<file path="config.mk">
export PLATFORM = ihp-sg13g2
export DESIGN_NAME = fifo_block_reader_flat
export DESIGN_NICKNAME = d
export VERILOG_FILES = /design/src/rtl/fifo_block_reader_if.sv /design/src/rtl/fifo_block_reader.sv /design/src/flat_wrapper.sv
export SDC_FILE = /design/constraint.sdc
export NUM_CORES = 1
export LEC_CHECK = 0
export ABC_AREA = 1
export BUFFER_PORTS_ARGS = -buffer_cell sg13g2_buf_2
export CAP_MARGIN = 20
export CORE_MARGIN = 20
export CORE_UTILIZATION = 60
export CTS_CLUSTER_SIZE = 4
export DETAILED_ROUTE_END_ITERATION = 10
export GPL_TIMING_DRIVEN = 0
export PLACE_DENSITY = 0.95
export SYNTH_ARGS = -nofsm -noshare
export SYNTH_HDL_FRONTEND = slang
export SYNTH_SLANG_ARGS = --single-unit
export TNS_END_PERCENT = 1
</file>
<file path="constraint.sdc">
create_clock -name clk -period 3.6 [get_ports clk]
set_input_delay 0 -clock clk [delete_from_list [all_inputs] [get_ports clk]]
set_output_delay 0 -clock clk [all_outputs]
set_load 0.02 [all_outputs]
</file>
<file path="src/rtl/fifo_block_reader_if.sv">
// ---------------------------------------------------------------------------
// fifo_block_reader_if
// Read-side bus of the 8-deep, 32-bit FIFO as seen by a block reader.
//   rd_en  : pop request (reader -> FIFO), one pop per asserted cycle
//   empty  : FIFO empty flag (FIFO -> reader)
//   rd_ack : pop succeeded, d_out valid this cycle (FIFO -> reader)
//   rd_err : pop issued on the previous cycle failed (FIFO -> reader)
//   d_out  : read data, meaningful only while rd_ack=1 (FIFO -> reader)
// master = the reader, slave = the FIFO.
// ---------------------------------------------------------------------------
interface fifo_block_reader_if;
    logic        rd_en;
    logic        empty;
    logic        rd_ack;
    logic        rd_err;
    logic [31:0] d_out;

    modport master (
        output rd_en,
        input  empty,
        input  rd_ack,
        input  rd_err,
        input  d_out
    );

    modport slave (
        input  rd_en,
        output empty,
        output rd_ack,
        output rd_err,
        output d_out
    );
endinterface

</file>
<file path="src/rtl/fifo_block_reader.sv">
// ---------------------------------------------------------------------------
// fifo_block_reader
// Pops a requested block of words from a 1-cycle-latency FIFO, accumulates
// their 32-bit sum and pulses done when the block is complete.
//   clk      : system clock, all state changes on the rising edge
//   reset    : synchronous active-high reset
//   start    : single-cycle block request, accepted only in IDLE
//   len      : block length in words (0..8), latched with an accepted start
//   fifo     : FIFO read bus (rd_en out; empty, rd_ack, rd_err, d_out in)
//   busy     : high in READ and DONE
//   done     : one-cycle pulse in the DONE state
//   sum      : block sum, held until the next accepted start
//   word_cnt : words received in the current/last block
//   err_cnt  : rd_err pulses since reset, saturating at 255
// ---------------------------------------------------------------------------
module fifo_block_reader (
    input  logic                       clk,
    input  logic                       reset,
    input  logic                       start,
    input  logic [3:0]                 len,
    fifo_block_reader_if.master        fifo,
    output logic                       busy,
    output logic                       done,
    output logic [31:0]                sum,
    output logic [3:0]                 word_cnt,
    output logic [7:0]                 err_cnt
);

    typedef enum logic [1:0] {
        IDLE = 2'd0,
        READ = 2'd1,
        DONE = 2'd2
    } state_t;

    state_t      state_reg;
    logic [3:0]  len_reg;
    logic [3:0]  issued_reg;     // pops in flight or completed for this block
    logic [3:0]  word_cnt_reg;
    logic [31:0] sum_reg;
    logic [7:0]  err_cnt_reg;
    logic        busy_reg;
    logic        done_reg;

    // Pops are gated by issued rather than word_cnt so back-to-back requests
    // can run ahead of the 1-cycle acknowledge without over-reading the block.
    assign fifo.rd_en = (state_reg == READ) && (issued_reg < len_reg) && !fifo.empty;

    assign busy     = busy_reg;
    assign done     = done_reg;
    assign sum      = sum_reg;
    assign word_cnt = word_cnt_reg;
    assign err_cnt  = err_cnt_reg;

    always_ff @(posedge clk) begin
        if (reset) begin
            state_reg    <= IDLE;
            len_reg      <= 4'd0;
            issued_reg   <= 4'd0;
            word_cnt_reg <= 4'd0;
            sum_reg      <= 32'd0;
            err_cnt_reg  <= 8'd0;
            busy_reg     <= 1'b0;
            done_reg     <= 1'b0;
        end else begin
            // Error statistics are kept in every state.
            if (fifo.rd_err && (err_cnt_reg != 8'hFF)) begin
                err_cnt_reg <= err_cnt_reg + 8'd1;
            end

            done_reg <= 1'b0;

            case (state_reg)
                IDLE: begin
                    if (start) begin
                        len_reg      <= len;
                        issued_reg   <= 4'd0;
                        word_cnt_reg <= 4'd0;
                        sum_reg      <= 32'd0;
                        busy_reg     <= 1'b1;
                        if (len == 4'd0) begin
                            state_reg <= DONE;
                            done_reg  <= 1'b1;
                        end else begin
                            state_reg <= READ;
                        end
                    end
                end

                READ: begin
                    // A failed pop gives its slot back so the word is re-requested;
                    // a new pop in the same cycle cancels that out.
                    if (fifo.rd_en && !fifo.rd_err) begin
                        issued_reg <= issued_reg + 4'd1;
                    end else if (!fifo.rd_en && fifo.rd_err) begin
                        issued_reg <= issued_reg - 4'd1;
                    end

                    if (fifo.rd_ack) begin
                        sum_reg      <= sum_reg + fifo.d_out;
                        word_cnt_reg <= word_cnt_reg + 4'd1;
                        if ((word_cnt_reg + 4'd1) == len_reg) begin
                            state_reg <= DONE;
                            done_reg  <= 1'b1;
                        end
                    end
                end

                DONE: begin
                    state_reg <= IDLE;
                    busy_reg  <= 1'b0;
                end

                default: begin
                    state_reg <= IDLE;
                    busy_reg  <= 1'b0;
                end
            endcase
        end
    end

endmodule
</file>
<file path="src/flat_wrapper.sv">
// flat-port wrapper written by rule: the top's interface ports become plain ports
module fifo_block_reader_flat 
  (clk, reset, start, len, busy, done, sum, word_cnt, err_cnt, fifo_rd_en, fifo_empty, fifo_rd_ack, fifo_rd_err, fifo_d_out);
  fifo_block_reader_if fifo_i ();
  input  logic clk;
  input  logic reset;
  input  logic start;
  input  logic [3:0] len;
  output logic busy;
  output logic done;
  output logic [31:0] sum;
  output logic [3:0] word_cnt;
  output logic [7:0] err_cnt;
  output wire logic [$bits(fifo_i.rd_en)-1:0] fifo_rd_en;
  input wire logic [$bits(fifo_i.empty)-1:0] fifo_empty;
  input wire logic [$bits(fifo_i.rd_ack)-1:0] fifo_rd_ack;
  input wire logic [$bits(fifo_i.rd_err)-1:0] fifo_rd_err;
  input wire logic [$bits(fifo_i.d_out)-1:0] fifo_d_out;
  assign fifo_rd_en = fifo_i.rd_en;
  assign fifo_i.empty = fifo_empty;
  assign fifo_i.rd_ack = fifo_rd_ack;
  assign fifo_i.rd_err = fifo_rd_err;
  assign fifo_i.d_out = fifo_d_out;
  fifo_block_reader u_core (.clk(clk), .reset(reset), .start(start), .len(len), .fifo(fifo_i), .busy(busy), .done(done), .sum(sum), .word_cnt(word_cnt), .err_cnt(err_cnt));
endmodule
</file>
After elaboration in Yosys (flattened, before gate mapping). Cells that the tools add are included.

Add/subtract/negate cells: 5. Bitwise operators: 1. $lt $le $gt $ge: 1. Reduce and logical (&&, ||, !) cells: 16. Mux-type cells: 21. Eq/ne operators: 7.

Operators with widths (count): 2-to-1 mux 32 bit (2); one-hot mux 32 bit (2 select lines) (1); adder 32 bit (1); 2-to-1 mux 4 bit (4); one-hot mux 4 bit (2 select lines) (2); AND reduction 3 bit (3); adder 4 x 1 -> 4 bit (second input constant) (2); adder 8 x 1 -> 8 bit (second input constant) (1); 2-to-1 mux 2 bit (4); inequality test 8 bit (second input constant) (1); inequality test 2 bit (second input constant) (3); logical AND 1 bit (5); 2-to-1 mux 1 bit (5); equality test 4 bit (1); zero test 4 bit (1); less-than comparator 4 bit (1); one-hot mux 1 bit (2 select lines) (2); one-hot mux 2 bit (2 select lines) (1); AND reduction 2 bit (2); subtractor 4 x 1 -> 4 bit (second input constant) (1); zero test 1 bit (3); inequality test 3 bit (second input constant) (1); equality test 2 x 1 -> 1 bit (second input constant) (1); zero test 2 bit (1); other kinds (2) (2).

Flip-flop bits (word level): 56. Word-level logic and storage cells: 59. Output and inout bits: 47. Input port bits: 42.

Logic depth before layout (Yosys ltp). Gate-level depths: netlist of run 1.

Depth in word-level cells: 8. Mapped depth: 34. Depth with buffers taken out: 34.

Worst setup path before layout of run 1. Ideal clock, no wire load.

Path type: register to register. Start: reg u_core.sum_reg[0], in the netlist u_core.sum[0]. End: reg u_core.sum_reg[31], in the netlist u_core.sum[31]. Data arrival time: 2244 ps. Library setup time: 125 ps. Path slack: 1231 ps. Stages on the path, launching flop included: 35. Buffers on the path: 0. Period minus slack after synthesis: 2369 ps. Required time: 3475 ps. Path through: dfrbpq_1 -> nand2_2 -> o21ai_1 -> nand2_2 -> nand3_1 -> nand3_1 -> nand2_2 -> nand3_1 -> nand2_2 -> nand3_1 -> nand2_2 -> nand2_2 -> nand2_2 -> nand2_2 -> nand2_2 -> nand2_2 -> nand2_2 -> nand2_2 -> nand2_2 -> nand2_2 -> nand2_2 -> nand2_2 -> nand2_2 -> nand2_2 -> nand2_2 -> nand2_2 -> nand2_2 -> nand3_1 -> nand3_1 -> nand3_1 -> nand2_2 -> nand2_2 -> nand2_2 -> nand3_1 -> a21oi_2.

Word-level cells in the longest chain between the ends: 3.

Ends and longest elaborated chain: from (decl) (line fifo_block_reader.sv:39) `logic [31:0] sum_reg;`; from (signal assigned) (line fifo_block_reader.sv:99) `sum_reg <= sum_reg + fifo.d_out;`; adder 32 bit (line fifo_block_reader.sv:99); 2-to-1 mux 32 bit (line fifo_block_reader.sv:98) `if (fifo.rd_ack) begin`; one-hot mux 32 bit (2 select lines) (line fifo_block_reader.sv:72) `case (state_reg)`.

No other way between the ends. The select of a mux whose other input is x is not followed. A chain may end at the register's enable or synchronous reset.

Final worst setup path of run 1. Same ends and word-level chain as after synthesis.

==> results of run 1 <==
through the flow:
| step | util | power, mW | hold slack, ns | cells |
|---|---|---|---|---|
| finish | 0.775 | 1.31 | 0.00391 | 739 |
| global route | 0.775 | 1.37 | 0.00235 | 739 |
| CTS | 0.775 | 1.32 | 0.000694 | 739 |
| detailed placement | 0.753 | 1.10 | 0.197 | 723 |
| global placement | 0.744 | 1.08 | 0.180 | 710 |
| floorplan | - | 1.03 | 0.0765 | 623 |
final cells by class:
| cell class | instances | area share |
|---|---|---|
| clock buffers | 9 | 0.0154 |
| multi-input cells | 413 | 0.427 |
| repair buffers | 107 | 0.117 |
| plain buffers | 15 | 0.0156 |
| tie cells | 56 | 0.0478 |
| inverters | 83 | 0.0548 |
| flip-flops and latches | 56 | 0.323 |
report_power, final:
part,switching (mW),internal [mW]
Combinational,0.128,0.0781
Sequential,0.0149,0.872
Clock,0.128,0.0924
Total,0.272,1.04
layout by cell type (no fill, tap or decap), types with 7 or more instances in the layout:
cell type and instances:
nand2_1 106, buf_1 24, dlygate4sd3_1 7, nand2_2 25
dfrbpq_1 56, nor2_1 60, nor3_1 11, buf_2 88
tiehi 56, nand2b_1 9, nand3_1 29, o21ai_1 33
buf_4 10, xnor2_1 7, and2_1 9, inv_1 79
a21oi_1 85, nor2b_1 11
per-layer routing:
| layer | share of wire | up-vias |
|---|---|---|
| Metal5 | 0.0058 | - |
| Metal2 | 0.54 | 1702 |
| Metal1 | - | 2147 |
| Metal4 | 0.056 | 5 |
| Metal3 | 0.40 | 138 |
path summary, 6_finish.rpt:
check | to
worst max-delay path | u_core.sum[31]
worst min register to register | u_core.busy
worst min-delay path | u_core.sum[6]
worst max register to register | u_core.sum[31]
worst reg2reg max path: cells and delay by family (launching register included):
family	cells	stage delay (ns)
DFF	1	0.22
AOI/OAI and AO/OA	2	0.29
and+or+nand+nor	32	2.18
cells by family after synthesis:
| logic type | Yosys count | synth area share |
|---|---|---|
| simple gates | 270 | 0.317 |
| compound gates | 130 | 0.176 |
| buf+inv | 98 | 0.0858 |
| flops | 56 | 0.393 |
| xor+xnor | 13 | 0.0270 |
| other cells | 1 | 0.00104 |
==> run summary, run 1 <==
Total of max-cap violations: 0
N_taps: 0
Metal4 Use GR: 0.00214
DPL Wire Length: 12400 µm
Post-synth cell types: 31
Placed cell area: 8260 µm²
Crit-path max cell delay: 0.22 ns
Multi-input logic area: 3630 µm²
Die outline width: 148 µm
Setup TNS: 0 ns
CP max FO: 4
Crit-path leading delay family: simple AND/OR/NAND/NOR gates
Setup Buffers After CTS: 0
Period utilisation layout: 0.776
Max reg flops: 32
Total GRT Usage: 0.0949
Avg Synthesized Cell Area: 12.3 µm²
Final max-slew violation count: 0
Most used cell, CP: nand2_2
Cell area after synthesis: 6980 µm²
Final setup viols: 0
Syn Inst Count: 568
P&R area growth vs syn: 21.9%
Largest net degree at the start of global routing: 9
Total length of routed Metal3 wires: 5960 µm
Ports: 89
Type of origin of the critical path: register
Clock Path Buffers: 2
Worst Path Arrival: 2.91 ns
RSZ-0062 raised after global routing: no
Skew final: 0.0110 ns
Max VDD drop: 0.00424 V
Fill count: 503
Die Span Y: 148 µm
Hold Fails Final Rpt: 0
Post-CTS sizing: 0
Leak: 200 nW
Synth top area share: 0.393
WP buf/inv: 0
Setup CP Type: register to register
Initial antenna violation count: 0
CP Capture Type: register
CTS tree: done
Nets: 783
Reg area: 2740 µm²
Seq/Total Area, Yosys: 0.393
Port bufs: 87
Main flop type after synthesis: dfrbpq_1
Synth cell count leaders: 106 x nand2_1, 85 x a21oi_1, 79 x inv_1
First-pass GRT wire length: 24000 µm
Metal3 Use GR: 0.134
Metal2 Use GR: 0.259
Worst Reg-to-Reg Cells: 34
Avg WL per Cell: 20.2 µm
Pre-CTS setup slack: 0.849 ns
DRC Markers: 0
WHS Path Cells: 3
Fmax: 0.358 GHz
YS warnings: 1
Routed WL: 14900 µm
Number of global-route vias before repair: 3905
Levels on crit path: 34
Max-fanout violation count: 0
Num CTS Buffers: 9
Hold-fix buffers, CTS: 7
Critical path required time: 3.71 ns
H-tree depth: 3
Metal2 Wirelength: 8050 µm
Synth top area cells: dfrbpq_1 39%, a21oi_1 11%, nand2_1 11%, nor2_1 6.2%, inv_1 6.2%
Slowest CP cell: dfrbpq_1
Initial Util: 0.636
Clock root buffer: buf_4
Via density: 5.40
Most used routing layer: Metal2
Total number of vias: 3992
CTS sink count: 56
Rows: 27
Synth Register Bits: 56
Final setup margin: 0.805 ns
Hold_sp: reset
Slew HR: 0.882
Ant diodes: 0
Clock Latency Late Sink: 0.23 ns
Reg2reg start: u_core.sum[0]
Final GP Congestion: 0.530
Power per cell area: 154 nW/µm²
Count leader, synth: nand2_1
Area leader, netlist: dfrbpq_1
Metal4 WL: 838 µm
HP Class: primary input to register
Slack of the worst reg-to-reg path: 0.81 ns
Tmin final: 2.79 ns
Status: finished clean
Antenna Nets Post-Route: 0
Core Box Area: 11000 µm²
Die area: 21900 µm²
Least-Margin Pin Slew: 0.296 ns
DRT Pass-1 Iters: 4
Total grt overflow: 0
Critical path origin: u_core.sum[0]
Final instance area: 8510 µm²
DRT iter0 DRCs: 200
Share of layout cells above drive strength 1: 0.180
Clk pin slew, worst setup/hold paths: 0.06 ns
(Power assumes the default switching activity.)
==> run 2, diff against run 1 <==
CORE_UTILIZATION = 51   (was 60)
PLACE_DENSITY = 0.87   (was 0.95)
clock period = 2.45 ns   (was 3.6 ns; I/O delays follow)
==> run summary, run 2 (synthesis results as in run 1) <==
Final setup margin: -0.294 ns (-1.10 ns)
Slowest CP cell: dfrbpq_2
Period utilisation layout: 1.12 (+0.343)
Share of layout cells above drive strength 1: 0.208 (+0.0278)
DRC Markers: 0 (unchanged)
Pre-CTS setup slack: -0.230 ns (-1.08 ns)
Clock Path Buffers: 2 (unchanged)
Psw: 0.452 mW (+66%)
Number of global-route vias before repair: 4551 (+17%)
Die area: 24600 µm² (+13%)
Die outline width: 157 µm (+6.2%)
Switching Share: 0.224 (+0.0177)
Commonest non-fill, non-tap cell in the layout: buf_1
DPL Wire Length: 12300 µm (-1.3%)
CTS tree: done
Ports: 89 (unchanged)
Failing checks: negative setup slack
Crit-path max cell delay: 0.23 ns (about the same)
CP max FO: 3 (-1)
Clk pin slew, worst setup/hold paths: 0.06 ns (about the same)
Max reg flops: 32 (unchanged)
Setup CP Type: register to register
Ant diodes: 0 (unchanged)
Total of max-cap violations: 0 (unchanged)
Final max-slew violation count: 0 (unchanged)
WP buf/inv: 1 (+1)
Worst Path Arrival: 2.85 ns (-0.06 ns)
RSZ-0062 raised after global routing: yes
HP Class: primary input to register
First-pass GRT wire length: 29200 µm (+21%)
Hold Fails Final Rpt: 0 (unchanged)
DRT Pass-1 Iters: 5 (+1)
Crit-path leading delay family: simple AND/OR/NAND/NOR gates
Rows: 30 (+11%)
Leak: 285 nW (+43%)
Core Box Area: 13200 µm² (+21%)
Power per cell area: 208 nW/µm² (+35%)
Hold WS: 0.0347 ns (+0.0308 ns)
Seq pwr share: 0.647 (-0.028)
Total GRT Usage: 0.105 (+0.0106)
Tmin final: 2.74 ns (-0.0513 ns)
Final setup viols: 12 (+12)
Clock Latency Late Sink: 0.24 ns (about the same)
Num CTS Buffers: 9 (unchanged)
Routed WL: 19800 µm (+32%)
Max VDD drop: 0.00832 V (+96%)
N_taps: 0 (unchanged)
CP Capture Type: register
Fmax: 0.364 GHz (+1.9%)
Port bufs: 87 (unchanged)
Die Span Y: 157 µm (+6.2%)
Total grt overflow: 0 (unchanged)
Part of the power in the clock network: 0.171 (+0.003)
Most used cell, CP: nand2_2
Critical path required time: 2.56 ns (-1.15 ns)
Clock root buffer: buf_4
P&R area growth vs syn: 38.4%
H-tree depth: 3 (unchanged)
Final GP Congestion: 0.514 (-2.9%)
Least-Margin Pin Slew: 0.259 ns (-0.0367 ns)
Total number of vias: 4953 (+24%)
Slew HR: 0.897 (+0.0147)
Status: finished with violations
Avg WL per Cell: 22.6 µm (+12%)
Max-fanout violation count: 0 (unchanged)
Largest net degree at the start of global routing: 9 (unchanged)
Logic pwr share: 0.182 (+0.025)
Most frequent cells in the layout: 134 x buf_1, 113 x buf_2, 101 x nand2_1, 79 x a21oi_1, 75 x inv_1
Antenna Nets Post-Route: 0 (unchanged)
DRT iter0 DRCs: 599 (+200%)
Overall Power: 2.01 mW (+53%)
Skew final: 0.0137 ns (+0.00273 ns)
Int Pwr: 1.56 mW (+50%)
Initial antenna violation count: 0 (unchanged)
CTS sink count: 56 (unchanged)
Type of origin of the critical path: register
Via density: 5.65 (+4.7%)
Nets: 920 (+17%)
Initial Util: 0.528 (-0.108)
-- run 2: changes by cell type in the layout (fill, tap and decap cells not counted), sizes merged --
cell / previous run / this run
buf: 122 / 259
-- run 2: area by class of cell --
cell class	instances	area, µm²
plain buffers	15	132
flip-flops and latches	56	2750
inverters	83	477
multi-input cells	413	3690
repair buffers	244	2070
clock buffers	9	131
tie cells	56	406
fillers	601	3570
-- run 2: path summary, 6_finish.rpt --
check                           start             end  slack, ns  depth (start not counted)
setup / recovery        u_core.sum[1]  u_core.sum[31]      -0.29                         35
hold / removal                  reset  u_core.sum[27]       0.03                          3
setup reg to reg        u_core.sum[1]  u_core.sum[31]      -0.29                         35
hold reg to reg   u_core.state_reg[1]     u_core.busy       0.28                          1
-- run 2: metrics by stage --
| stage | cell area, µm² | instances | utilization | TNS, ns |
|---|---|---|---|---|
| after CTS | 9410 | 862 | 0.712 | -0.151 |
| after global placement | 8170 | 710 | 0.617 | -0.181 |
| after global routing | 9660 | 876 | 0.730 | -4.64 |
| final | 9660 | 876 | 0.730 | -2.83 |
| after detailed placement | 8260 | 723 | 0.625 | -0.450 |
| after floorplan | 7380 | 623 | - | 0 |
-- run 2: worst reg2reg max path, delay by kind of cell, from the launching register on --
kind,cells,stage delay [ns]
simple gates,32,2.08
compound gates,2,0.21
buf+inv,1,0.11
flops,1,0.23
-- run 2: timing repair --
item	4_1_cts	5_1_grt
hold endpoints to repair	8	0
pin swaps	15	18
setup buffers	127	31
gates cloned	0	0
hold buffers	7	0
setup endpoints to repair	5	14
resized for setup	5	47
-- run 2: power by group through the flow --
stage	clock (mW)	combinational (mW)	sequential, mW
floorplan	0	0.176	1.33
global placement	0	0.272	1.32
detailed placement	0	0.291	1.32
CTS	0.344	0.326	1.30
global route	0.379	0.398	1.30
finish	0.343	0.366	1.30
-- run 2: layer usage --
metal / GRT usage / up-vias / wire, µm
Metal2: 0.274 / 2168 / 9770
Metal3: 0.132 / 359 / 7260
Metal4: 0.0385 / 4 / 2760
Metal1: - / 2422 / -
Metal5: 0 / - / 6
